<file path="src/rtl/rr_arb_mux_pkg.sv">
// Shared types and helpers for the round-robin arbitrating multiplexer.
package rr_arb_mux_pkg;

  localparam int CHANNELS_MAX = 16;
  localparam int IDX_W        = 4;

  typedef enum logic [1:0] {
    OH_ZERO  = 2'd0,
    OH_ONE   = 2'd1,
    OH_MULTI = 2'd2
  } onehot_e;

  function automatic onehot_e onehot_check(input logic [CHANNELS_MAX-1:0] vec);
    int cnt;
    cnt = 0;
    for (int k = 0; k < CHANNELS_MAX; k++) begin
      if (vec[k]) begin
        cnt++;
      end
    end
    if (cnt == 0) begin
      return OH_ZERO;
    end else if (cnt == 1) begin
      return OH_ONE;
    end else begin
      return OH_MULTI;
    end
  endfunction

  // Only meaningful for a one-hot input; an all-zero vector maps to index 0.
  function automatic logic [IDX_W-1:0] onehot_to_index(input logic [CHANNELS_MAX-1:0] vec);
    logic [IDX_W-1:0] idx;
    idx = 4'd0;
    for (int k = 0; k < CHANNELS_MAX; k++) begin
      if (vec[k]) begin
        idx = idx | IDX_W'(k);
      end
    end
    return idx;
  endfunction

endpackage

</file>
<file path="src/rtl/rr_arb_mux_grant.sv">
// Combinational round-robin grant: first eligible channel at or above the
// pointer, wrapping, found by a double-width masked lowest-bit select.
module rr_grant #(
  parameter int CHANNELS = 4,
  parameter int PTR_W    = 2
) (
  input  logic [CHANNELS-1:0] eligible,
  input  logic [PTR_W-1:0]    ptr,
  output logic [CHANNELS-1:0] grant
);

  logic [CHANNELS-1:0]   one_s;
  logic [CHANNELS-1:0]   below_s;
  logic [2*CHANNELS-1:0] masked_s;
  logic [2*CHANNELS-1:0] first_s;

  // Upper copy covers the wrap; lower copy drops channels below the pointer.
  always_comb begin
    one_s    = {{(CHANNELS-1){1'b0}}, 1'b1};
    below_s  = (one_s << ptr) - one_s;
    masked_s = {eligible, eligible & ~below_s};
    first_s  = masked_s & (~masked_s + {{(2*CHANNELS-1){1'b0}}, 1'b1});
    grant    = first_s[CHANNELS-1:0] | first_s[2*CHANNELS-1:CHANNELS];
  end

endmodule

</file>
<file path="src/rtl/rr_arb_mux.sv">
// N-channel registered multiplexer with valid/ready handshakes, round-robin
// arbitration and a one-hot force override.
module rr_arb_mux
  import rr_arb_mux_pkg::*;
#(
  parameter int BUS_WIDTH = 1,
  parameter int CHANNELS  = 4
) (
  input  logic                          clk,
  input  logic                          rst,
  input  logic [CHANNELS*BUS_WIDTH-1:0] in_data,
  input  logic [CHANNELS-1:0]           in_valid,
  output logic [CHANNELS-1:0]           in_ready,
  input  logic [CHANNELS-1:0]           force_sel,
  output logic [BUS_WIDTH-1:0]          out_data,
  output logic                          out_valid,
  input  logic                          out_ready,
  output logic [CHANNELS-1:0]           out_grant,
  output logic                          force_err
);

  localparam int PTR_W = $clog2(CHANNELS);

  logic [PTR_W-1:0]     ptr_r;
  logic [BUS_WIDTH-1:0] out_data_r;
  logic                 out_valid_r;
  logic [CHANNELS-1:0]  out_grant_r;
  logic                 force_err_r;

  onehot_e              force_kind_s;
  logic [CHANNELS-1:0]  eligible_s;
  logic [CHANNELS-1:0]  grant_s;
  logic                 slot_free_s;
  logic                 xfer_s;
  logic [IDX_W-1:0]     sel_idx_s;
  logic [PTR_W-1:0]     ptr_next_s;

  // Force qualification, handshake and next-pointer decode.
  always_comb begin
    force_kind_s = onehot_check(CHANNELS_MAX'(force_sel));
    if (force_kind_s == OH_ONE) begin
      eligible_s = force_sel & in_valid;
    end else begin
      eligible_s = in_valid;
    end
    slot_free_s = ~out_valid_r | out_ready;
    if (slot_free_s) begin
      in_ready = grant_s;
    end else begin
      in_ready = {CHANNELS{1'b0}};
    end
    // grant is a subset of in_valid, so any ready bit is a transfer
    xfer_s    = |in_ready;
    sel_idx_s = onehot_to_index(CHANNELS_MAX'(grant_s));
    if (int'(sel_idx_s) == CHANNELS - 1) begin
      ptr_next_s = {PTR_W{1'b0}};
    end else begin
      ptr_next_s = PTR_W'(int'(sel_idx_s) + 1);
    end
  end

  rr_grant #(
    .CHANNELS (CHANNELS),
    .PTR_W    (PTR_W)
  ) u_grant (
    .eligible (eligible_s),
    .ptr      (ptr_r),
    .grant    (grant_s)
  );

  // Output word, source tag, pointer and force error registers.
  always_ff @(posedge clk) begin
    if (rst) begin
      ptr_r       <= {PTR_W{1'b0}};
      out_data_r  <= {BUS_WIDTH{1'b0}};
      out_valid_r <= 1'b0;
      out_grant_r <= {CHANNELS{1'b0}};
      force_err_r <= 1'b0;
    end else begin
      force_err_r <= (force_kind_s == OH_MULTI);
      if (xfer_s) begin
        out_data_r  <= in_data[int'(sel_idx_s)*BUS_WIDTH +: BUS_WIDTH];
        out_grant_r <= grant_s;
        out_valid_r <= 1'b1;
        ptr_r       <= ptr_next_s;
      end else if (out_ready) begin
        out_valid_r <= 1'b0;
      end
    end
  end

  assign out_data  = out_data_r;
  assign out_valid = out_valid_r;
  assign out_grant = out_grant_r;
  assign force_err = force_err_r;

endmodule

</file>
<file path="config.mk">
export PLATFORM = ihp-sg13g2
export DESIGN_NAME = rr_arb_mux
export DESIGN_NICKNAME = d
export VERILOG_FILES = /design/src/rtl/rr_arb_mux_pkg.sv /design/src/rtl/rr_arb_mux_grant.sv /design/src/rtl/rr_arb_mux.sv
export SDC_FILE = /design/constraint.sdc
export NUM_CORES = 1
export LEC_CHECK = 0
export ABC_AREA = 1
export BUFFER_PORTS_ARGS = -buffer_cell sg13g2_buf_2
export CORE_AREA = 20 20 83 86
export DETAILED_ROUTE_END_ITERATION = 10
export DIE_AREA = 0 0 103 106
export PLACE_DENSITY_LB_ADDON = 0.2
export SYNTH_ARGS = -nofsm -noshare
export SYNTH_HDL_FRONTEND = slang
export SYNTH_SLANG_ARGS = --single-unit
</file>
<file path="constraint.sdc">
create_clock -name clk -period 3 [get_ports clk]
set_clock_uncertainty 0.1 [all_clocks]
set_input_delay 0.6 -clock clk [delete_from_list [all_inputs] [get_ports clk]]
set_output_delay 0.6 -clock clk [all_outputs]
set_load 0.02 [all_outputs]
</file>
<file path="ihp-sg13g2_excerpts/config.mk">
# From ihp-sg13g2/config.mk (excerpt)
# The design's config.mk overrides what is set with ?=.
export DONT_USE_CELLS += \
sg13g2_lgcp_1 \
sg13g2_sighold \
sg13g2_slgcp_1 \
sg13g2_dfrbp_2
export MIN_ROUTING_LAYER    ?= Metal2
export MAX_ROUTING_LAYER    ?= Metal5
</file>
<file path="ihp-sg13g2_excerpts/tech.lef">
# From ihp-sg13g2/lef/sg13g2_tech.lef (excerpt)
LAYER Metal2
  TYPE ROUTING ;
  DIRECTION VERTICAL ;
  PITCH 0.48 ;
  WIDTH 0.20 ;
END Metal2
LAYER Metal3
  TYPE ROUTING ;
  DIRECTION HORIZONTAL ;
  PITCH 0.42 ;
  WIDTH 0.20 ;
END Metal3
LAYER Metal4
  TYPE ROUTING ;
  DIRECTION VERTICAL ;
  PITCH 0.48 ;
  WIDTH 0.20 ;
END Metal4
LAYER Metal5
  TYPE ROUTING ;
  DIRECTION HORIZONTAL ;
  PITCH 0.42 ;
  WIDTH 0.20 ;
END Metal5
# From ihp-sg13g2/lef/sg13g2_stdcell.lef (excerpt)
SITE CoreSite
  CLASS CORE ;
  SIZE 0.48 BY 3.78 ;
END CoreSite
</file>
<file path="ihp-sg13g2_excerpts/setRC.tcl">
# From ihp-sg13g2/setRC.tcl (excerpt)
# Resistance in kohm and capacitance in pF, per um of wire. Final timing uses extracted values instead.
set_layer_rc -layer Metal2 -resistance 2.53519E-03 -capacitance 1.69121E-04
set_layer_rc -layer Metal3 -resistance 1.54329E-03 -capacitance 1.82832E-04
set_layer_rc -layer Metal4 -resistance 6.31424E-04 -capacitance 1.66454E-04
set_layer_rc -layer Metal5 -resistance 6.84051E-04 -capacitance 8.57431E-05
set_wire_rc -signal -resistance 2.07259E-03 -capacitance 1.73072E-04
set_wire_rc -clock -resistance 2.48603E-03 -capacitance 1.44812E-04
</file>
<file path="ihp-sg13g2_excerpts/cells.lib">
/* An excerpt, not the whole library; the values are those that the flow read. It holds, for a
   selection of cell families, the type with the most total area after synthesis (run 1). It also
   covers part of the worst setup path after layout (run 1). Some of that path's arcs have their
   delay table, with only the index points near the path's slews and loads. Everything else is left
   out. */
/* ihp-sg13g2/lib/sg13g2_stdcell_typ_1p20V_25C.lib */
library (sg13g2_stdcell_typ_1p20V_25C) {
  delay_model : table_lookup;
  capacitive_load_unit (1,pf);
  leakage_power_unit : "1pW";
  time_unit : "1ns";
  voltage_unit : "1V";
  nom_temperature : 25;
  nom_voltage : 1.2;
  operating_conditions (sg13g2_stdcell_typ_1p20V_25C) {
    process : 1;
    temperature : 25;
    voltage : 1.2;
  }
  lu_table_template (TIMING_DELAY_7x7ds1) {
    variable_1 : input_net_transition;
    variable_2 : total_output_net_capacitance;
  }
  cell (sg13g2_a21oi_1) {
    area : 9.072;
    cell_leakage_power : 114.477;
    pin (Y) {
      direction : "output";
      function : "!((A1*A2)+B1)";
      max_capacitance : 0.3;
    }
    pin (A1) {
      direction : "input";
      capacitance : 0.00301392;
      rise_capacitance : 0.00298592;
      fall_capacitance : 0.00304192;
    }
    pin (A2) {
      direction : "input";
      capacitance : 0.00304949;
      rise_capacitance : 0.00309582;
      fall_capacitance : 0.00300316;
    }
    pin (B1) {
      direction : "input";
      capacitance : 0.00287829;
      rise_capacitance : 0.0029488;
      fall_capacitance : 0.00280779;
    }
  }
  cell (sg13g2_buf_2) {
    area : 9.072;
    pin (X) {
      direction : "output";
      function : "A";
      max_capacitance : 0.6;
      timing () {
        related_pin : "A";
        timing_sense : positive_unate;
        timing_type : combinational;
        cell_rise (TIMING_DELAY_7x7ds1) {
          index_1 ("0.0966, 0.174, 0.3294");
          index_2 ("0.001, 0.0468, 0.078");
          values ( \
            "0.0935084, 0.164723, 0.20844", \
            "0.117733, 0.190429, 0.234213", \
            "0.152792, 0.229717, 0.272788" \
          );
        }
        cell_fall (TIMING_DELAY_7x7ds1) {
          index_1 ("0.0186, 0.0966");
          index_2 ("0.001, 0.0468, 0.078");
          values ( \
            "0.0610477, 0.122568, 0.157706", \
            "0.0973287, 0.160149, 0.195372" \
          );
        }
      }
    }
    pin (A) {
      direction : "input";
      capacitance : 0.00261926;
      rise_capacitance : 0.002663;
      fall_capacitance : 0.00257552;
    }
  }
  cell (sg13g2_dfrbpq_1) {
    area : 48.9888;
    cell_leakage_power : 510.516;
    pin (Q) {
      direction : "output";
      function : "IQ";
      max_capacitance : 0.3;
    }
    pin (CLK) {
      direction : "input";
      capacitance : 0.00276968;
      rise_capacitance : 0.00296935;
      fall_capacitance : 0.00253673;
    }
    pin (D) {
      direction : "input";
      capacitance : 0.00141962;
      rise_capacitance : 0.00140953;
      fall_capacitance : 0.00142972;
    }
    pin (RESET_B) {
      direction : "input";
      capacitance : 0.00508666;
      rise_capacitance : 0.00509659;
      fall_capacitance : 0.00507838;
    }
    ff (IQ,IQN) {
      clear : "RESET_B'";
      clocked_on : "CLK";
      next_state : "D";
    }
  }
  cell (sg13g2_inv_4) {
    area : 10.8864;
    pin (Y) {
      direction : "output";
      function : "!(A)";
      max_capacitance : 1.2;
      timing () {
        related_pin : "A";
        timing_sense : negative_unate;
        timing_type : combinational;
        cell_rise (TIMING_DELAY_7x7ds1) {
          index_1 ("0.0186, 0.0966, 0.174");
          index_2 ("0.001, 0.0936");
          values ( \
            "0.01671, 0.0844096", \
            "0.031066, 0.126824", \
            "0.0379709, 0.16034" \
          );
        }
      }
    }
    pin (A) {
      direction : "input";
      capacitance : 0.0112211;
      rise_capacitance : 0.0114223;
      fall_capacitance : 0.0110198;
    }
  }
  cell (sg13g2_nand2_1) {
    area : 7.2576;
    cell_leakage_power : 81.2456;
    pin (Y) {
      direction : "output";
      function : "!(A*B)";
      max_capacitance : 0.3;
    }
    pin (A) {
      direction : "input";
      capacitance : 0.00288593;
      rise_capacitance : 0.00292764;
      fall_capacitance : 0.00284422;
    }
    pin (B) {
      direction : "input";
      capacitance : 0.00297812;
      rise_capacitance : 0.00309603;
      fall_capacitance : 0.0028602;
    }
  }
  cell (sg13g2_nand2_2) {
    area : 10.8864;
    pin (Y) {
      direction : "output";
      function : "!(A*B)";
      max_capacitance : 0.6;
      timing () {
        related_pin : "A";
        timing_sense : negative_unate;
        timing_type : combinational;
        cell_rise (TIMING_DELAY_7x7ds1) {
          index_1 ("0.0186, 0.0966, 0.174");
          index_2 ("0.001, 0.0468");
          values ( \
            "0.0204448, 0.0866931", \
            "0.0389719, 0.129352", \
            "0.0479238, 0.162963" \
          );
        }
      }
      timing () {
        related_pin : "B";
        timing_sense : negative_unate;
        timing_type : combinational;
        cell_fall (TIMING_DELAY_7x7ds1) {
          index_1 ("0.0186, 0.0966");
          index_2 ("0.001, 0.0468");
          values ( \
            "0.0335398, 0.133185", \
            "0.0573555, 0.170153" \
          );
        }
      }
    }
    pin (A) {
      direction : "input";
      capacitance : 0.00559162;
      rise_capacitance : 0.00568422;
      fall_capacitance : 0.00549903;
    }
    pin (B) {
      direction : "input";
      capacitance : 0.00571313;
      rise_capacitance : 0.00595231;
      fall_capacitance : 0.00547395;
    }
  }
  cell (sg13g2_nand3_1) {
    area : 9.072;
    pin (Y) {
      direction : "output";
      function : "!(A*B*C)";
      max_capacitance : 0.3;
      timing () {
        related_pin : "A";
        timing_sense : negative_unate;
        timing_type : combinational;
        cell_fall (TIMING_DELAY_7x7ds1) {
          index_1 ("0.0186, 0.0966");
          index_2 ("0.001, 0.0234");
          values ( \
            "0.0439296, 0.180243", \
            "0.0694206, 0.217081" \
          );
        }
      }
    }
    pin (A) {
      direction : "input";
      capacitance : 0.00287977;
      rise_capacitance : 0.00291574;
      fall_capacitance : 0.0028438;
    }
    pin (B) {
      direction : "input";
      capacitance : 0.00300949;
      rise_capacitance : 0.00311491;
      fall_capacitance : 0.00290407;
    }
    pin (C) {
      direction : "input";
      capacitance : 0.00297917;
      rise_capacitance : 0.00310025;
      fall_capacitance : 0.00285809;
    }
  }
  cell (sg13g2_nor2_1) {
    area : 7.2576;
    cell_leakage_power : 82.9235;
    pin (Y) {
      direction : "output";
      function : "!(A+B)";
      max_capacitance : 0.3;
    }
    pin (A) {
      direction : "input";
      capacitance : 0.00304068;
      rise_capacitance : 0.00301218;
      fall_capacitance : 0.00306918;
    }
    pin (B) {
      direction : "input";
      capacitance : 0.00291906;
      rise_capacitance : 0.00299277;
      fall_capacitance : 0.00284534;
    }
  }
  cell (sg13g2_nor2_2) {
    area : 10.8864;
    pin (Y) {
      direction : "output";
      function : "!(A+B)";
      max_capacitance : 0.3;
      timing () {
        related_pin : "B";
        timing_sense : negative_unate;
        timing_type : combinational;
        cell_fall (TIMING_DELAY_7x7ds1) {
          index_1 ("0.0186, 0.0966, 0.174");
          index_2 ("0.001, 0.0234");
          values ( \
            "0.0197571, 0.0476104", \
            "0.0386333, 0.0870498", \
            "0.0485818, 0.112864" \
          );
        }
      }
    }
    pin (A) {
      direction : "input";
      capacitance : 0.00580332;
      rise_capacitance : 0.0057576;
      fall_capacitance : 0.00584904;
    }
    pin (B) {
      direction : "input";
      capacitance : 0.00560432;
      rise_capacitance : 0.00575112;
      fall_capacitance : 0.00545751;
    }
  }
}
</file>
Word level (Yosys, flattened, before mapping) --
Cells that the tools add are included.
Storage, ports and cells: flip-flop bits (word level) 9, bits in latches 0, RAM bits 0, bits in read-only memories 0, input bits 15, output and inout port bits 11, word-level logic and storage cells 42, memories 0
Cells by class: add/sub/neg operators 6, multipliers 0, div/mod/pow operators 0, magnitude comparators 0, equality and inequality tests 4, shift-type cells 2, multiplexer cells 14, bitwise gates (word level) 8, reduce and logical (&&, ||, !) cells 3
Operator list (count):
- adder 32 x 2 -> 32 bit (second input constant) | 3
- two-way mux 32 bit | 3
- equality test 32 x 2 -> 1 bit (second input constant) | 1
- logical NOT 32 bit | 1
- two-way mux 2 bit | 5
- adder 8 x 1 -> 8 bit (second input constant) | 1
- AND 4 bit | 2
- AND 8 bit | 1
- two-way mux 4 bit | 2
- inverter 8 bit | 1
- variable part select 4 x 5 -> 1 bit | 1
- equality test 4 x 3 -> 1 bit (second input constant) | 1
- two-way mux 1 bit | 4
- inverter 4 bit | 1
- OR 4 bit | 1
- OR reduction 4 bit | 1
- << shifter 1 x 2 -> 4 bit (first input constant) | 1
- subtractor 4 x 1 -> 4 bit (second input constant) | 1
- adder 2 x 1 -> 2 bit (second input constant) | 1
- equality test 2 x 1 -> 1 bit (second input constant) | 1
- equality test 2 bit (second input constant) | 1
- nonzero test 2 bit | 1
- inverter 1 bit | 1
- OR 1 bit | 1

Depth between registers and ports, before layout --
Gate-level depths: netlist (run 1).
depth after elaboration 22, mapped depth 17, depth with buffers taken out 17

By module --
A second synthesis (run 1) with hierarchy kept.
Second synthesis, totals: cells, all modules 98, area, all modules 1168.4 µm²
Modules (own cells, without submodules):
- rr_arb_mux | instances 1, cells an instance 78, area each 1003.3 µm², sequential area each 440.9 µm²
- rr_grant | instances 1, cells an instance 20, area each 165.1 µm², sequential area each 0.0 µm²

Least setup slack after synthesis (run 1) --
No wires, ideal clock.
path kind input -> output, start point in force_sel[0], end point out in_ready[3], data arrival time 1.451 ns, data required time 2.300 ns, path slack 0.849 ns, stages on the path 11, path buffers 0, cell sequence inv_2 nand2_2 nand2_1 nand2_2 nand2_2 nand3_1 nand2_2 nor2_2 nor2_2 nand3_1 nor2_1
On the way: word-level cells in the longest chain between the ends 18, elaborated cells on any way between the ends 20, classes of those cells add/sub: 4; eq/ne: 2; mux: 8; bitwise: 5; reduce/logical: 1
RTL lines:
- start, declared | RTL line rr_arb_mux.sv:14 | input logic [CHANNELS-1:0] force_sel,
- two-way mux 1 bit | RTL line rr_arb_mux_pkg.sv:17 | if (vec[k]) begin
- adder 32 x 2 -> 32 bit | RTL line rr_arb_mux_pkg.sv:18 | cnt++;
- two-way mux 32 bit | RTL line rr_arb_mux_pkg.sv:17
- adder 32 x 2 -> 32 bit | RTL line rr_arb_mux_pkg.sv:18
- two-way mux 32 bit | RTL line rr_arb_mux_pkg.sv:17
- adder 32 x 2 -> 32 bit | RTL line rr_arb_mux_pkg.sv:18
- two-way mux 32 bit | RTL line rr_arb_mux_pkg.sv:17
- equality test 32 x 2 -> 1 bit | RTL line rr_arb_mux_pkg.sv:23 | end else if (cnt == 1) begin
- [... 2 more ...]
- equality test 2 x 1 -> 1 bit | RTL line rr_arb_mux.sv:41 | if (force_kind_s == OH_ONE) begin
- two-way mux 4 bit (*) | RTL line rr_arb_mux.sv:41
- AND 4 bit | RTL line rr_arb_mux_grant.sv:21 | masked_s = {eligible, eligible & ~below_s};
- inverter 8 bit | RTL line rr_arb_mux_grant.sv:22 | first_s = masked_s & (~masked_s + {{(2*CHANNELS-1){1'b0}}, 1'b1});
- adder 8 x 1 -> 8 bit | RTL line rr_arb_mux_grant.sv:22
- AND 8 bit (*) | RTL line rr_arb_mux_grant.sv:22
- OR 4 bit (*) | RTL line rr_arb_mux_grant.sv:23 | grant = first_s[CHANNELS-1:0] | first_s[2*CHANNELS-1:CHANNELS];
- two-way mux 4 bit (*) | RTL line rr_arb_mux.sv:47 | if (slot_free_s) begin
- end, declared | RTL line rr_arb_mux.sv:13 | output logic [CHANNELS-1:0] in_ready,
Mark *: on every way between the ends. The rest lies on a longest branch, timed or not.

Worst setup path after layout (run 1) --
start point in force_sel[1], end point out in_ready[3]
On the way: word-level cells in the longest chain between the ends 16, elaborated cells on any way between the ends 18, classes of those cells add/sub: 3; eq/ne: 2; mux: 7; bitwise: 5; reduce/logical: 1
RTL lines:
- two-way mux 32 bit | RTL line rr_arb_mux_pkg.sv:17
- adder 32 x 2 -> 32 bit | RTL line rr_arb_mux_pkg.sv:18
- two-way mux 32 bit | RTL line rr_arb_mux_pkg.sv:17
- adder 32 x 2 -> 32 bit | RTL line rr_arb_mux_pkg.sv:18
- two-way mux 32 bit | RTL line rr_arb_mux_pkg.sv:17
- equality test 32 x 2 -> 1 bit | RTL line rr_arb_mux_pkg.sv:23
- two-way mux 2 bit | RTL line rr_arb_mux_pkg.sv:23
- two-way mux 2 bit | RTL line rr_arb_mux_pkg.sv:21 | if (cnt == 0) begin
- equality test 2 x 1 -> 1 bit | RTL line rr_arb_mux.sv:41
- two-way mux 4 bit (*) | RTL line rr_arb_mux.sv:41
- AND 4 bit | RTL line rr_arb_mux_grant.sv:21
- inverter 8 bit | RTL line rr_arb_mux_grant.sv:22
- adder 8 x 1 -> 8 bit | RTL line rr_arb_mux_grant.sv:22
- AND 8 bit (*) | RTL line rr_arb_mux_grant.sv:22
- OR 4 bit (*) | RTL line rr_arb_mux_grant.sv:23
- two-way mux 4 bit (*) | RTL line rr_arb_mux.sv:47
Marks and branches as above.

The excerpt's cells in the synthesized netlist (run 1) --
Cells by type:
- dfrbpq_1 | count 9, total area 440.9 µm²
- nand2_1 | count 21, total area 152.4 µm²
- nor2_1 | count 21, total area 152.4 µm²
- nand2_2 | count 13, total area 141.5 µm²
- a21oi_1 | count 11, total area 99.8 µm²
- nand3_1 | count 10, total area 90.7 µm²
- nor2_2 | count 5, total area 54.4 µm²
- inv_4 | count 1, total area 10.9 µm²
- types not in the excerpt (12) | count 32, total area 288.5 µm²
- total | count 123, total area 1431.6 µm²

Slew, load and delay along the final worst setup path (run 1) --
With extracted wires. A load is pins plus wire; the timer also models wire resistance, so a delay can differ from the table's value at that load.
Launch: path kind input -> output, input arrival 0.6000 ns
Arcs:
- buf_2 | arc A to X, transitions fall to fall, wire delay to the input 0.0000 ns, input transition 0.0001 ns, fanout 4, load 0.0260 pF, cell delay 0.0857 ns
- inv_4 | arc A to Y, transitions fall to rise, wire delay to the input 0.0002 ns, input transition 0.0510 ns, fanout 2, load 0.0108 pF, cell delay 0.0310 ns
- nand2_2 | arc B to Y, transitions rise to fall, wire delay to the input 0.0001 ns, input transition 0.0240 ns, fanout 2, load 0.0116 pF, cell delay 0.0583 ns
- nand2_1 | arc A to Y, transitions fall to rise, wire delay to the input 0.0000 ns, input transition 0.0467 ns, fanout 1, load 0.0090 pF, cell delay 0.0558 ns
- nand2_2 | arc A to Y, transitions rise to fall, wire delay to the input 0.0001 ns, input transition 0.0508 ns, fanout 1, load 0.0060 pF, cell delay 0.0484 ns
- nand2_2 | arc A to Y, transitions fall to rise, wire delay to the input 0.0000 ns, input transition 0.0366 ns, fanout 4, load 0.0160 pF, cell delay 0.0482 ns
- nand3_1 | arc A to Y, transitions rise to fall, wire delay to the input 0.0002 ns, input transition 0.0512 ns, fanout 3, load 0.0133 pF, cell delay 0.1321 ns
- nand2_2 | arc A to Y, transitions fall to rise, wire delay to the input 0.0001 ns, input transition 0.1316 ns, fanout 3, load 0.0139 pF, cell delay 0.0716 ns
- nor2_2 | arc B to Y, transitions rise to fall, wire delay to the input 0.0001 ns, input transition 0.0562 ns, fanout 3, load 0.0135 pF, cell delay 0.0499 ns
- nor2_2 | arc B to Y, transitions fall to rise, wire delay to the input 0.0001 ns, input transition 0.0515 ns, fanout 2, load 0.0067 pF, cell delay 0.0584 ns
- nand3_1 | arc A to Y, transitions rise to fall, wire delay to the input 0.0000 ns, input transition 0.0496 ns, fanout 4, load 0.0221 pF, cell delay 0.1864 ns
- nor2_1 | arc B to Y, transitions fall to rise, wire delay to the input 0.0003 ns, input transition 0.2073 ns, fanout 2, load 0.0078 pF, cell delay 0.1274 ns
- buf_2 | arc A to X, transitions rise to rise, wire delay to the input 0.0001 ns, input transition 0.1080 ns, fanout 1, load 0.0230 pF, cell delay 0.1312 ns
End of the path: data arrival time 1.6865 ns, data required time 2.3000 ns, path slack 0.6135 ns

==> run_summary.xml, run 1 <==
<?xml version="1.0" encoding="UTF-8"?>
<metrics>
  <group name="place">
    <metric name="place_hpwl" unit="mm">2.49</metric>
    <metric name="i_o_buffers" unit="">25</metric>
    <metric name="placement.cell_area" unit="um^2">1720</metric>
    <metric name="global_placer_s_final_weighted_congestion" unit="">0.523</metric>
    <metric name="dpl_worst_slack" unit="ns">0.589</metric>
  </group>
  <group name="worst_setup_path">
    <metric name="worst_setup_path_start_kind" unit="">input port</metric>
    <metric name="reg2reg_setup_slack" unit="ns">1.72</metric>
    <metric name="worstSetupPathType" unit="">input port to output pin</metric>
    <metric name="reg2regPathDepth" unit="">11</metric>
    <metric name="worst_reg2reg_startpoint" unit="">ptr_r[1]</metric>
    <metric name="cpMaxStageDelayCell" unit="">sg13g2_nand3_1</metric>
    <metric name="rr_endpoint" unit="">ptr_r[0]</metric>
    <metric name="crit_arrival" unit="ns">1.69</metric>
    <metric name="crit_path_end" unit="">in_ready[3]</metric>
    <metric name="setup.worst_path.end_class" unit="">output pin</metric>
    <metric name="worst-endpoint-required" unit="ns">2.30</metric>
    <metric name="cp_max_fo" unit="">4</metric>
    <metric name="worst_setup_path_startpoint" unit="">force_sel[1]</metric>
    <metric name="critical-path-max-stage-delay" unit="ns">0.19</metric>
    <metric name="crit_path_cell_trace" unit="">buf_2, inv_4, nand2_2, nand2_1, nand2_2, nand2_2, nand3_1, nand2_2, nor2_2, nor2_2, nand3_1, nor2_1, buf_2</metric>
    <metric name="top_cell_by_count_worst_path" unit="">sg13g2_nand2_2</metric>
  </group>
  <group name="die">
    <metric name="core-area" unit="um^2">3770</metric>
    <metric name="die_width" unit="um">103</metric>
    <metric name="dieArea" unit="um^2">10900</metric>
    <metric name="pin_count" unit="">26</metric>
    <metric name="taps" unit="">0</metric>
    <metric name="core.rowCount" unit="">16</metric>
    <metric name="fp.dieH" unit="um">106</metric>
    <metric name="start_util" unit="">0.379</metric>
  </group>
  <group name="power">
    <metric name="power_density" unit="nW/um^2">213</metric>
    <metric name="clkPwrFrac" unit="">0.126</metric>
    <metric name="p_total" unit="uW">372</metric>
    <metric name="p_int" unit="uW">259</metric>
    <metric name="power_switching" unit="uW">113</metric>
    <metric name="max-vdd-ir-drop" unit="mV">1.55</metric>
    <metric name="power_frac_comb" unit="">0.354</metric>
    <metric name="power.static_leakage" unit="uW">0.130</metric>
    <metric name="power.switching_fraction" unit="">0.303</metric>
    <metric name="share_of_power_burned_in_registers" unit="">0.521</metric>
  </group>
  <group name="clock_tree">
    <metric name="post_cts_hold_buffer_count" unit="">0</metric>
    <metric name="cts_sinks" unit="">9</metric>
    <metric name="cts-htree-levels" unit="">1</metric>
    <metric name="clock_tree.buffer_depth" unit="">2</metric>
    <metric name="worst_skew_pair.late_latency" unit="ns">0.16</metric>
    <metric name="cts_root_buffer" unit="">sg13g2_buf_2</metric>
    <metric name="postCtsResizedCells" unit="">0</metric>
    <metric name="cts.repair_timing.setup_buffer_count" unit="">0</metric>
    <metric name="clock_tree_from_tritoncts" unit="">built</metric>
    <metric name="cts_clock_pin_slew_for_the_worst_setup_and_hold_paths" unit="ns">0.06</metric>
    <metric name="numCtsBuffers" unit="">3</metric>
  </group>
  <group name="detailed_routing">
    <metric name="metal3WireLength" unit="mm">1.10</metric>
    <metric name="route.layer.metal2.wl" unit="mm">1.70</metric>
    <metric name="metal4_length" unit="um">28</metric>
    <metric name="routed_wire_length_per_instance" unit="um">17.7</metric>
    <metric name="totalWireLength" unit="mm">2.83</metric>
    <metric name="vias_per_cell" unit="">4.77</metric>
    <metric name="detail_route.drc_violations" unit="">0</metric>
    <metric name="detailedRoute.firstPassIterationCount" unit="">4</metric>
    <metric name="via_count" unit="">763</metric>
    <metric name="dr.first_iter.drc_count" unit="">21</metric>
    <metric name="detail-route-antenna-nets" unit="">0</metric>
  </group>
  <group name="yosys">
    <metric name="synth_area" unit="um^2">1430</metric>
    <metric name="yosys.area_share.simple" unit="">0.529</metric>
    <metric name="postSynthCellCount" unit="">123</metric>
    <metric name="synth_compound_gate_area_share" unit="">0.0900</metric>
    <metric name="synth.area.mux_share" unit="">0</metric>
    <metric name="yosysWarningCount" unit="">1</metric>
    <metric name="synth.distinct_cells" unit="">20</metric>
    <metric name="synth_xor_xnor_area_share" unit="">0</metric>
    <metric name="number_of_flip_flops_and_latches_in_the_synthesized_netlist" unit="">9</metric>
    <metric name="synth_sequential_area_ratio" unit="">0.308</metric>
    <metric name="dominantRegCellSynth" unit="">sg13g2_dfrbpq_1</metric>
    <metric name="combinational_family_with_the_most_area_after_synthesis" unit="">simple AND/OR/NAND/NOR gates</metric>
    <metric name="synth.avg_cell_area" unit="um^2">11.6</metric>
  </group>
  <group name="run">
    <metric name="max_cap_viol_count" unit="">0</metric>
  </group>
  <group name="hold_path">
    <metric name="hold_path_class" unit="">flip-flop to flip-flop</metric>
    <metric name="hold_path.startpoint" unit="">out_grant[0]</metric>
  </group>
  <group name="cells_and_area">
    <metric name="syn2layout_area_growth" unit="%">22.2</metric>
    <metric name="fin_nets" unit="">176</metric>
    <metric name="fraction_of_final_layout_cells_with_drive_strength_greater_than_1" unit="">0.356</metric>
    <metric name="fin_util" unit="">0.463</metric>
    <metric name="n_fill_cell" unit="">256</metric>
    <metric name="area_taken_by_multi_input_logic_gates" unit="um^2">885</metric>
    <metric name="seq_area" unit="um^2">441</metric>
    <metric name="num_antenna_cells" unit="">0</metric>
    <metric name="design_area" unit="um^2">1750</metric>
  </group>
  <group name="sta">
    <metric name="report.final.slew_viol_count" unit="">0</metric>
    <metric name="fin_setup_tns" unit="ns">0</metric>
    <metric name="timing.fmax" unit="MHz">419</metric>
    <metric name="post-route-worst-setup-slack" unit="ns">0.613</metric>
    <metric name="fanout_violations" unit="">0</metric>
    <metric name="hold_violations" unit="">0</metric>
    <metric name="final_period_minus_worst_setup_slack" unit="ns">2.39</metric>
    <metric name="rsz0062_at_grt" unit="">false</metric>
    <metric name="period_share" unit="">0.796</metric>
    <metric name="timing.max_slew.rel_slack" unit="">0.914</metric>
    <metric name="setup_viol" unit="">0</metric>
    <metric name="transition_time_at_the_pin_with_the_least_slew_margin" unit="ns">0.215</metric>
  </group>
  <group name="grt">
    <metric name="grt_pass1_vias" unit="">798</metric>
    <metric name="globalRouteTotalUtil" unit="">0.0385</metric>
    <metric name="grt_max_degree" unit="">9</metric>
    <metric name="gr-total-overflow" unit="">0</metric>
    <metric name="number_of_antenna_violations_at_the_first_check_in_global_routing" unit="">0</metric>
    <metric name="first_pass_grt_wire_length" unit="mm">4.67</metric>
  </group>
  <group name="run_status">
    <metric name="run_status" unit="">finished clean</metric>
  </group>
</metrics>
## metal layers
layer / GRT usage / share of wire
Metal4: 0 / 0.0099
Metal2: 0.106 / 0.60
Metal3: 0.0560 / 0.39
Metal5: 0 / 0
## through the flow
stage | hold slack, ns | instances
floorplan | 0.194 | 131
global placement | 0.191 | 156
detailed placement | 0.199 | 156
CTS | 0.217 | 160
global route | 0.237 | 160
finish | 0.219 | 160
## synth_stat cells (2+ instances only)
cell type	n	area, um^2
sg13g2_nand2_1	21	152
sg13g2_nor2_1	21	152
sg13g2_nand2_2	13	142
sg13g2_inv_1	12	65.3
sg13g2_a21oi_1	11	99.8
sg13g2_nand3_1	10	90.7
sg13g2_dfrbpq_1	9	441
sg13g2_nor2_2	5	54.4
sg13g2_nor2b_1	5	45.4
sg13g2_a21oi_2	2	29.0
sg13g2_inv_2	2	14.5
sg13g2_nand2b_2	2	29.0
sg13g2_nor2b_2	2	25.4
sg13g2_nor3_2	2	32.7
## critical path, delay by kind of cell
family                 cells  cell delay, ns
AND/OR/NAND/NOR           10            0.85
buffers and inverters      3            0.25
## placed cells by master, fill, tap and decap left out
master,count
sg13g2_dfrbpq_1,9
sg13g2_nand4_1,1
sg13g2_nor3_2,2
sg13g2_inv_4,1
sg13g2_nand3b_1,1
sg13g2_nor2b_2,2
sg13g2_tiehi,9
sg13g2_inv_1,13
sg13g2_buf_2,28
sg13g2_nand2b_2,2
sg13g2_nand2_2,13
sg13g2_nor2_1,21
sg13g2_nor2_2,5
sg13g2_nand3_1,10
sg13g2_a21oi_1,11
sg13g2_nand2_1,21
sg13g2_nor2b_1,5
sg13g2_nand2b_1,1
sg13g2_inv_2,2
sg13g2_buf_1,1
sg13g2_a21oi_2,2
## area by class of cell
class | instances | share of cell area
Clock buffer | 3 | 0.0156
Multi-Input combinational cell | 97 | 0.506
Clock inverter | 1 | 0.00311
Inverter | 15 | 0.0519
Sequential cell | 9 | 0.252
Tie cell | 9 | 0.0373
Timing Repair Buffer | 26 | 0.134
## kinds of logic after synthesis
kind of cell	count (synthesis)
buffers and inverters	16
flip-flops	9
other	1
AO/OA/AOI/OAI	13
AND/OR/NAND/NOR	84
## power by group through the flow
| stage | clock, uW | sequential (uW) | combinational (uW) |
|---|---|---|---|
| 6_report | 46.8 | 194 | 131 |
| 5_1_grt | 54.9 | 195 | 148 |
| 4_1_cts | 49.3 | 194 | 134 |
| 3_5_place_dp | 0 | 196 | 134 |
| 3_3_place_gp | 0 | 196 | 132 |
| 2_1_floorplan | 0 | 203 | 85.6 |
## state kept, by name, indices dropped and copies added, names as in the netlist
register   count
out_valid      1
force_err      1
out_data       1
out_grant      4
ptr_r          2
## how the worst min path moves through the flow
stage                     slack (ns)  depth (start not counted)           end
final                           0.22                          2  out_grant[0]
after global routing            0.24                          2  out_grant[0]
after CTS                       0.22                          2  out_grant[0]
after detailed placement        0.20                          2  out_grant[0]
after global placement          0.19                          2  out_grant[0]
after floorplan                 0.19                          2      ptr_r[0]
No activity file was read; power rests on OpenSTA's default activity.
==> run 2: changes to the inputs <==
Settings changed: ABC_AREA 1 to 0.
Clock period 3 ns to 2.2 ns, I/O delays scaled along.
==> run 2 against run 1 <==
- die area unchanged
- sequential cell count stayed put
- total power is 19% higher
- largest cell class unchanged
==> run_summary.xml, run 2 <==
<?xml version="1.0" encoding="UTF-8"?>
<metrics>
  <group name="run_status">
    <metric name="run_status" unit="">finished clean</metric>
  </group>
  <group name="clock_tree">
    <metric name="clock_tree.buffer_depth" unit="">2</metric>
    <metric name="clock_tree_from_tritoncts" unit="">built</metric>
    <metric name="cts-htree-levels" unit="">1</metric>
    <metric name="numCtsBuffers" unit="">3</metric>
    <metric name="cts_clock_pin_slew_for_the_worst_setup_and_hold_paths" unit="ns">0.05</metric>
    <metric name="worst_skew_pair.late_latency" unit="ns">0.16</metric>
    <metric name="cts_sinks" unit="">9</metric>
    <metric name="cts_root_buffer" unit="">sg13g2_buf_2</metric>
  </group>
  <group name="yosys">
    <metric name="most_repeated_cell_in_the_gate_level_netlist_after_synthesis" unit="">sg13g2_a21oi_1</metric>
    <metric name="synth.distinct_cells" unit="">28</metric>
    <metric name="postSynthCellCount" unit="">111</metric>
    <metric name="synth_area" unit="um^2">1490</metric>
    <metric name="number_of_flip_flops_and_latches_in_the_synthesized_netlist" unit="">9</metric>
    <metric name="dominantRegCellSynth" unit="">sg13g2_dfrbpq_1</metric>
    <metric name="yosys.area.top_type" unit="">sg13g2_dfrbpq_1</metric>
    <metric name="ys_top_cells_by_count" unit="">sg13g2_a21oi_1 (13), sg13g2_inv_1 (11), sg13g2_nand2_1 (10)</metric>
    <metric name="ys_top_cells_by_area" unit="">sg13g2_dfrbpq_1 (30%), sg13g2_a221oi_1 (8.8%), sg13g2_a21oi_1 (7.9%)</metric>
    <metric name="yosysWarningCount" unit="">1</metric>
    <metric name="synth_top_area_frac" unit="">0.296</metric>
    <metric name="synth.avg_cell_area" unit="um^2">13.4</metric>
    <metric name="synth_sequential_area_ratio" unit="">0.296</metric>
  </group>
  <group name="sta">
    <metric name="transition_time_at_the_pin_with_the_least_slew_margin" unit="ns">0.302</metric>
    <metric name="timing.max_slew.rel_slack" unit="">0.879</metric>
    <metric name="period_share" unit="">0.953</metric>
    <metric name="fanout_violations" unit="">0</metric>
    <metric name="hold-worst-slack" unit="ns">0.200</metric>
    <metric name="fin_setup_tns" unit="ns">0</metric>
    <metric name="timing.fmax" unit="MHz">477</metric>
    <metric name="final_period_minus_worst_setup_slack" unit="ns">2.10</metric>
    <metric name="report.final.slew_viol_count" unit="">0</metric>
    <metric name="hold_violations" unit="">0</metric>
    <metric name="rsz0062_at_grt" unit="">true</metric>
    <metric name="setup_viol" unit="">0</metric>
  </group>
  <group name="power">
    <metric name="max-vdd-ir-drop" unit="mV">1.34</metric>
    <metric name="p_int" unit="uW">326</metric>
    <metric name="power_switching" unit="uW">118</metric>
    <metric name="power_density" unit="nW/um^2">248</metric>
    <metric name="p_total" unit="uW">443</metric>
    <metric name="power.static_leakage" unit="uW">0.129</metric>
    <metric name="power.switching_fraction" unit="">0.265</metric>
    <metric name="clkPwrFrac" unit="">0.149</metric>
    <metric name="power_frac_comb" unit="">0.291</metric>
    <metric name="share_of_power_burned_in_registers" unit="">0.560</metric>
  </group>
  <group name="detailed_routing">
    <metric name="route.layer.metal2.wl" unit="mm">1.82</metric>
    <metric name="metal4_length" unit="um">124</metric>
    <metric name="detail_route.drc_violations" unit="">0</metric>
    <metric name="dr.first_iter.drc_count" unit="">68</metric>
    <metric name="totalWireLength" unit="mm">3.27</metric>
    <metric name="metal3WireLength" unit="mm">1.32</metric>
    <metric name="detail-route-antenna-nets" unit="">0</metric>
    <metric name="vias_per_cell" unit="">5.69</metric>
    <metric name="routed_wire_length_per_instance" unit="um">21.2</metric>
    <metric name="via_count" unit="">876</metric>
    <metric name="detailedRoute.firstPassIterationCount" unit="">4</metric>
  </group>
  <group name="worst_setup_path">
    <metric name="crit_arrival" unit="ns">1.56</metric>
    <metric name="cp_max_fo" unit="">7</metric>
    <metric name="worst-endpoint-required" unit="ns">1.66</metric>
    <metric name="worst_setup_path_start_kind" unit="">input port</metric>
    <metric name="setup.worst_path.end_class" unit="">output pin</metric>
    <metric name="worstSetupPathType" unit="">input port to output pin</metric>
  </group>
  <group name="place">
    <metric name="place_hpwl" unit="mm">2.76</metric>
    <metric name="placement.cell_area" unit="um^2">1730</metric>
    <metric name="global_placer_s_final_weighted_congestion" unit="">0.483</metric>
    <metric name="i_o_buffers" unit="">25</metric>
  </group>
  <group name="cells_and_area">
    <metric name="fin_util" unit="">0.474</metric>
    <metric name="layout_commonest_cell" unit="">sg13g2_buf_2</metric>
    <metric name="design_area" unit="um^2">1790</metric>
    <metric name="syn2layout_area_growth" unit="%">20.1</metric>
    <metric name="num_antenna_cells" unit="">0</metric>
    <metric name="fraction_of_final_layout_cells_with_drive_strength_greater_than_1" unit="">0.234</metric>
    <metric name="fin_nets" unit="">170</metric>
    <metric name="largest_reg_flops" unit="">4</metric>
    <metric name="most-common-layout-cells" unit="">sg13g2_buf_2 (30), sg13g2_inv_1 (12), sg13g2_a21oi_1 (12)</metric>
  </group>
  <group name="grt">
    <metric name="grt_max_degree" unit="">9</metric>
    <metric name="gr-total-overflow" unit="">0</metric>
    <metric name="first_pass_grt_wire_length" unit="mm">5.40</metric>
    <metric name="grt_pass1_vias" unit="">891</metric>
    <metric name="number_of_antenna_violations_at_the_first_check_in_global_routing" unit="">0</metric>
    <metric name="globalRouteTotalUtil" unit="">0.0437</metric>
  </group>
  <group name="die">
    <metric name="dieArea" unit="um^2">10900</metric>
    <metric name="core.rowCount" unit="">16</metric>
    <metric name="die_width" unit="um">103</metric>
    <metric name="pin_count" unit="">26</metric>
    <metric name="start_util" unit="">0.394</metric>
    <metric name="core-area" unit="um^2">3770</metric>
    <metric name="fp.dieH" unit="um">106</metric>
    <metric name="taps" unit="">0</metric>
  </group>
  <group name="hold_path">
    <metric name="hold_path_class" unit="">flip-flop to flip-flop</metric>
  </group>
  <group name="run">
    <metric name="max_cap_viol_count" unit="">0</metric>
  </group>
</metrics>
==> run 2: cell count changes in the layout (fill, tap and decap cells not counted), sizes merged, moves of 4 or more <==
cell / change
a21o: +6
a221oi: +9
buf: +12
inv: -4
nand2: -24
nand2b: +4
nand3: -9
nor2: -17
o21ai: +6
or2: +4
==> run 2: what timing repair did <==
item,in CTS,in global routing
resized for setup,0,3
hold buffers,0,0
endpoints found under the setup margin,0,3
setup buffers,0,2
hold endpoints to repair,0,0
==> run 2: kinds of logic (layout without fill, tap and decap cells) <==
group / after synthesis / count (layout) / share of synthesized area
simple gates: 42 / 42 / 0.246
compound gates: 35 / 35 / 0.262
buf+inv: 18 / 53 / 0.127
flops: 9 / 9 / 0.296
xor+xnor: 4 / 4 / 0.0390
mux: 2 / 2 / 0.0244
other cells: 1 / 9 / 0.00488
==> run 2: worst paths after layout <==
check / startpoint / to / slack (ns) / depth (start not counted)
worst max-delay path: force_sel[3] / in_ready[3] / 0.10 / 9
worst min-delay path: out_grant[0] / out_grant[0] / 0.20 / 2
worst max register to register: ptr_r[0] / out_data / 0.91 / 8
worst min register to register: out_grant[0] / out_grant[0] / 0.20 / 2
==> run 2: layout make-up <==
type | count | area [um^2]
clock buffer | 3 | 27.2
clock inverter | 1 | 5.44
fill | 247 | 1990
inverter | 11 | 59.9
multi-input combinational | 83 | 864
sequential | 9 | 441
tie | 9 | 65.3
timing repair buffer | 38 | 325
==> run 2: through the flow <==
step | setup slack, ns | instances
floorplan | 0.311 | 119
global placement | 0.102 | 148
detailed placement | 0.120 | 148
CTS | 0.118 | 152
global route | -0.0141 | 154
finish | 0.102 | 154
==> run 2: power by group through the flow <==
stage                     Sequential [uW]  Combinational [uW]  Clock (uW)
after CTS                             248                 126        68.5
after global routing                  249                 145        73.5
after detailed placement              252                 126           0
after floorplan                       256                83.9           0
after global placement                252                 125           0
final                                 248                 129        65.9
==> run 2: routing by layer <==
layer / track usage / vias up / share of wire
Metal5: 0 / - / 0
Metal4: 0 / 0 / 0.038
Metal3: 0.0642 / 35 / 0.40
Metal2: 0.119 / 380 / 0.56
Metal1: - / 461 / -
==> run 2: critical path: stages <==
cell and delay (ns):
sg13g2_buf_2 0.08, sg13g2_buf_1 0.13, sg13g2_nor2b_1 0.11, sg13g2_a221oi_1 0.09
sg13g2_buf_2 0.11, sg13g2_or2_1 0.14, sg13g2_a221oi_1 0.20, sg13g2_and2_1 0.14
sg13g2_buf_2 0.10
==> run 3: changes to the inputs <==
Settings changed: SETUP_SLACK_MARGIN set to 0.15.
==> run 3 against run 2 <==
- sequential power about the same
- via count grew 11%
- worst hold slack improved by 0.0036 ns
- sequential cell count is the same
- total power is 9.5% higher
- core utilization rose by 9.3 points
- combinational power rose by 32%
- global-route usage increased by 0.24 points
- clock-buffer cell count unchanged
- die area stayed put
- cell count grew 14%
==> run_summary.xml, run 3 (same netlist as run 2, synthesis figures left out) <==
<?xml version="1.0" encoding="UTF-8"?>
<metrics>
  <group name="cells_and_area">
    <metric name="design_area" unit="um^2">2140</metric>
    <metric name="largest_reg_flops" unit="">4</metric>
    <metric name="fin_nets" unit="">191</metric>
    <metric name="layout_commonest_cell" unit="">sg13g2_buf_2</metric>
    <metric name="fraction_of_final_layout_cells_with_drive_strength_greater_than_1" unit="">0.286</metric>
    <metric name="most-common-layout-cells" unit="">sg13g2_buf_2 (29), sg13g2_buf_1 (26), sg13g2_inv_1 (11)</metric>
    <metric name="syn2layout_area_growth" unit="%">43.8</metric>
    <metric name="n_fill_cell" unit="">229</metric>
    <metric name="num_antenna_cells" unit="">0</metric>
  </group>
  <group name="worst_setup_path">
    <metric name="reg2regPathDepth" unit="">13</metric>
    <metric name="worst-endpoint-required" unit="ns">1.66</metric>
    <metric name="cpMaxStageDelayCell" unit="">sg13g2_a221oi_1</metric>
    <metric name="timing.critical_path.max_delay_family" unit="">buffers and inverters</metric>
    <metric name="cp_max_fo" unit="">8</metric>
    <metric name="rr_endpoint" unit="">out_grant[0]</metric>
    <metric name="critical-path-max-stage-delay" unit="ns">0.17</metric>
    <metric name="setup.worst_path.end_class" unit="">output pin</metric>
    <metric name="reg2reg_setup_slack" unit="ns">0.76</metric>
    <metric name="worst_setup_path_start_kind" unit="">input port</metric>
    <metric name="crit_path_cell_trace" unit="">buf_16, buf_16, xor2_1, a221oi_1, buf_2, or2_1, buf_2, a221oi_1, and2_2, buf_8</metric>
    <metric name="worst_reg2reg_startpoint" unit="">out_valid</metric>
    <metric name="worstSetupPathType" unit="">input port to output pin</metric>
    <metric name="worst-path-buf-inv" unit="">5</metric>
    <metric name="crit_arrival" unit="ns">1.52</metric>
  </group>
  <group name="clock_tree">
    <metric name="clock_tree.buffer_depth" unit="">2</metric>
    <metric name="numCtsBuffers" unit="">3</metric>
    <metric name="cts_root_buffer" unit="">sg13g2_buf_2</metric>
    <metric name="clock_tree_from_tritoncts" unit="">built</metric>
    <metric name="cts-htree-levels" unit="">1</metric>
    <metric name="post_cts_hold_buffer_count" unit="">0</metric>
    <metric name="cts_sinks" unit="">9</metric>
    <metric name="cts_clock_pin_slew_for_the_worst_setup_and_hold_paths" unit="ns">0.06</metric>
    <metric name="worst_skew_pair.late_latency" unit="ns">0.16</metric>
  </group>
  <group name="detailed_routing">
    <metric name="detailedRoute.firstPassIterationCount" unit="">4</metric>
    <metric name="totalWireLength" unit="mm">3.59</metric>
    <metric name="detail-route-antenna-nets" unit="">0</metric>
    <metric name="metal3WireLength" unit="mm">1.39</metric>
    <metric name="dr.first_iter.drc_count" unit="">65</metric>
    <metric name="vias_per_cell" unit="">5.53</metric>
    <metric name="route.layer.metal2.wl" unit="mm">2.12</metric>
    <metric name="metal4_length" unit="um">78</metric>
    <metric name="detail_route.drc_violations" unit="">0</metric>
    <metric name="routed_wire_length_per_instance" unit="um">20.5</metric>
    <metric name="via_count" unit="">968</metric>
  </group>
  <group name="sta">
    <metric name="period_share" unit="">0.936</metric>
    <metric name="fanout_violations" unit="">0</metric>
    <metric name="report.final.slew_viol_count" unit="">0</metric>
    <metric name="timing.fmax" unit="MHz">486</metric>
    <metric name="setup_viol" unit="">0</metric>
    <metric name="post-route-worst-setup-slack" unit="ns">0.141</metric>
    <metric name="timing.max_slew.rel_slack" unit="">0.891</metric>
    <metric name="fin_setup_tns" unit="ns">0</metric>
    <metric name="final_period_minus_worst_setup_slack" unit="ns">2.06</metric>
    <metric name="transition_time_at_the_pin_with_the_least_slew_margin" unit="ns">0.274</metric>
    <metric name="hold_violations" unit="">0</metric>
    <metric name="rsz0062_at_grt" unit="">true</metric>
  </group>
  <group name="grt">
    <metric name="grt_pass1_vias" unit="">945</metric>
    <metric name="number_of_antenna_violations_at_the_first_check_in_global_routing" unit="">0</metric>
    <metric name="globalRouteTotalUtil" unit="">0.0461</metric>
    <metric name="first_pass_grt_wire_length" unit="mm">5.70</metric>
    <metric name="grt_max_degree" unit="">9</metric>
    <metric name="gr-total-overflow" unit="">0</metric>
  </group>
  <group name="die">
    <metric name="die_width" unit="um">103</metric>
    <metric name="fp.dieH" unit="um">106</metric>
    <metric name="pin_count" unit="">26</metric>
    <metric name="core.rowCount" unit="">16</metric>
    <metric name="taps" unit="">0</metric>
    <metric name="core-area" unit="um^2">3770</metric>
    <metric name="start_util" unit="">0.394</metric>
    <metric name="dieArea" unit="um^2">10900</metric>
  </group>
  <group name="hold_path">
    <metric name="hold_path_class" unit="">flip-flop to flip-flop</metric>
    <metric name="min_delay_worst_endpoint" unit="">out_grant[1]</metric>
    <metric name="hold_path.startpoint" unit="">out_grant[1]</metric>
    <metric name="worst_hold_path.num_cells" unit="">2</metric>
  </group>
  <group name="place">
    <metric name="i_o_buffers" unit="">25</metric>
    <metric name="place_hpwl" unit="mm">2.76</metric>
    <metric name="dpl_worst_slack" unit="ns">0.120</metric>
    <metric name="placement.cell_area" unit="um^2">1730</metric>
    <metric name="global_placer_s_final_weighted_congestion" unit="">0.483</metric>
  </group>
  <group name="power">
    <metric name="power.static_leakage" unit="uW">0.114</metric>
    <metric name="max-vdd-ir-drop" unit="mV">1.29</metric>
    <metric name="p_total" unit="uW">486</metric>
    <metric name="power_density" unit="nW/um^2">227</metric>
  </group>
  <group name="run">
    <metric name="max_cap_viol_count" unit="">0</metric>
  </group>
  <group name="run_status">
    <metric name="run_status" unit="">finished clean</metric>
  </group>
</metrics>
==> run 3: cell types whose count changed in the layout (fill, tap and decap cells not counted), moves of 2 or more <==
cell	delta
sg13g2_buf_1	+15
sg13g2_a21oi_1	-3
sg13g2_a21oi_2	+3
sg13g2_buf_16	+3
sg13g2_buf_8	+3
sg13g2_nor2b_1	-2
sg13g2_nor2b_2	+2
==> run 3: metal layers <==
metal	GRT usage	up-vias	part of all wire
Metal1	-	505	-
Metal4	0	0	0.022
Metal5	0	-	0
Metal3	0.0662	19	0.39
Metal2	0.128	444	0.59
==> run 3: metrics by stage <==
| step | instances | hold WS, ns | util |
|---|---|---|---|
| 5_1_grt | 175 | 0.234 | 0.567 |
| 3_3_place_gp | 148 | 0.185 | 0.457 |
| 2_1_floorplan | 119 | 0.221 | - |
| 3_5_place_dp | 148 | 0.189 | 0.457 |
| 6_report | 175 | 0.204 | 0.567 |
| 4_1_cts | 164 | 0.207 | 0.495 |
==> run 3: area by class of cell <==
class	count	area, um^2	area share
clock buffers	3	27.2	0.0127
clock inverters	1	5.44	0.00254
inverters	11	61.7	0.0288
multi-input cells	83	893	0.417
flip-flops and latches	9	441	0.206
tie cells	9	65.3	0.0305
repair buffers	59	646	0.302
==> run 3: worst max path at each step <==
stage / endpoint / slack, ns / cells after the start / start
2_1_floorplan: in_ready[3] / 0.31 / 6 / force_sel[0]
3_3_place_gp: in_ready[2] / 0.10 / 10 / force_sel[0]
5_1_grt: out_grant[0] / 0.06 / 19 / force_sel[0]
4_1_cts: in_ready[1] / 0.15 / 10 / force_sel[3]
6_report: in_ready[3] / 0.14 / 10 / force_sel[0]
3_5_place_dp: in_ready[2] / 0.12 / 10 / force_sel[0]
==> run 3: where the power goes <==
part | internal (uW) | switching [uW]
Clock | 28.5 | 38.3
Combinational | 87.7 | 82.5
Sequential | 240 | 8.49
==> run 3: worst min-delay path, stage by stage, from the launching register on <==
cell and delay, ns:
sg13g2_dfrbpq_1 0.19, sg13g2_nand2_1 0.03, sg13g2_a21oi_1 0.05
==> run 3: what timing repair did <==
action                     4_1_cts  5_1_grt
pin swaps                        4       13
setup buffers                   12       11
setup endpoints to repair        3        5
cloned                           0        0
gates resized for setup          5       25
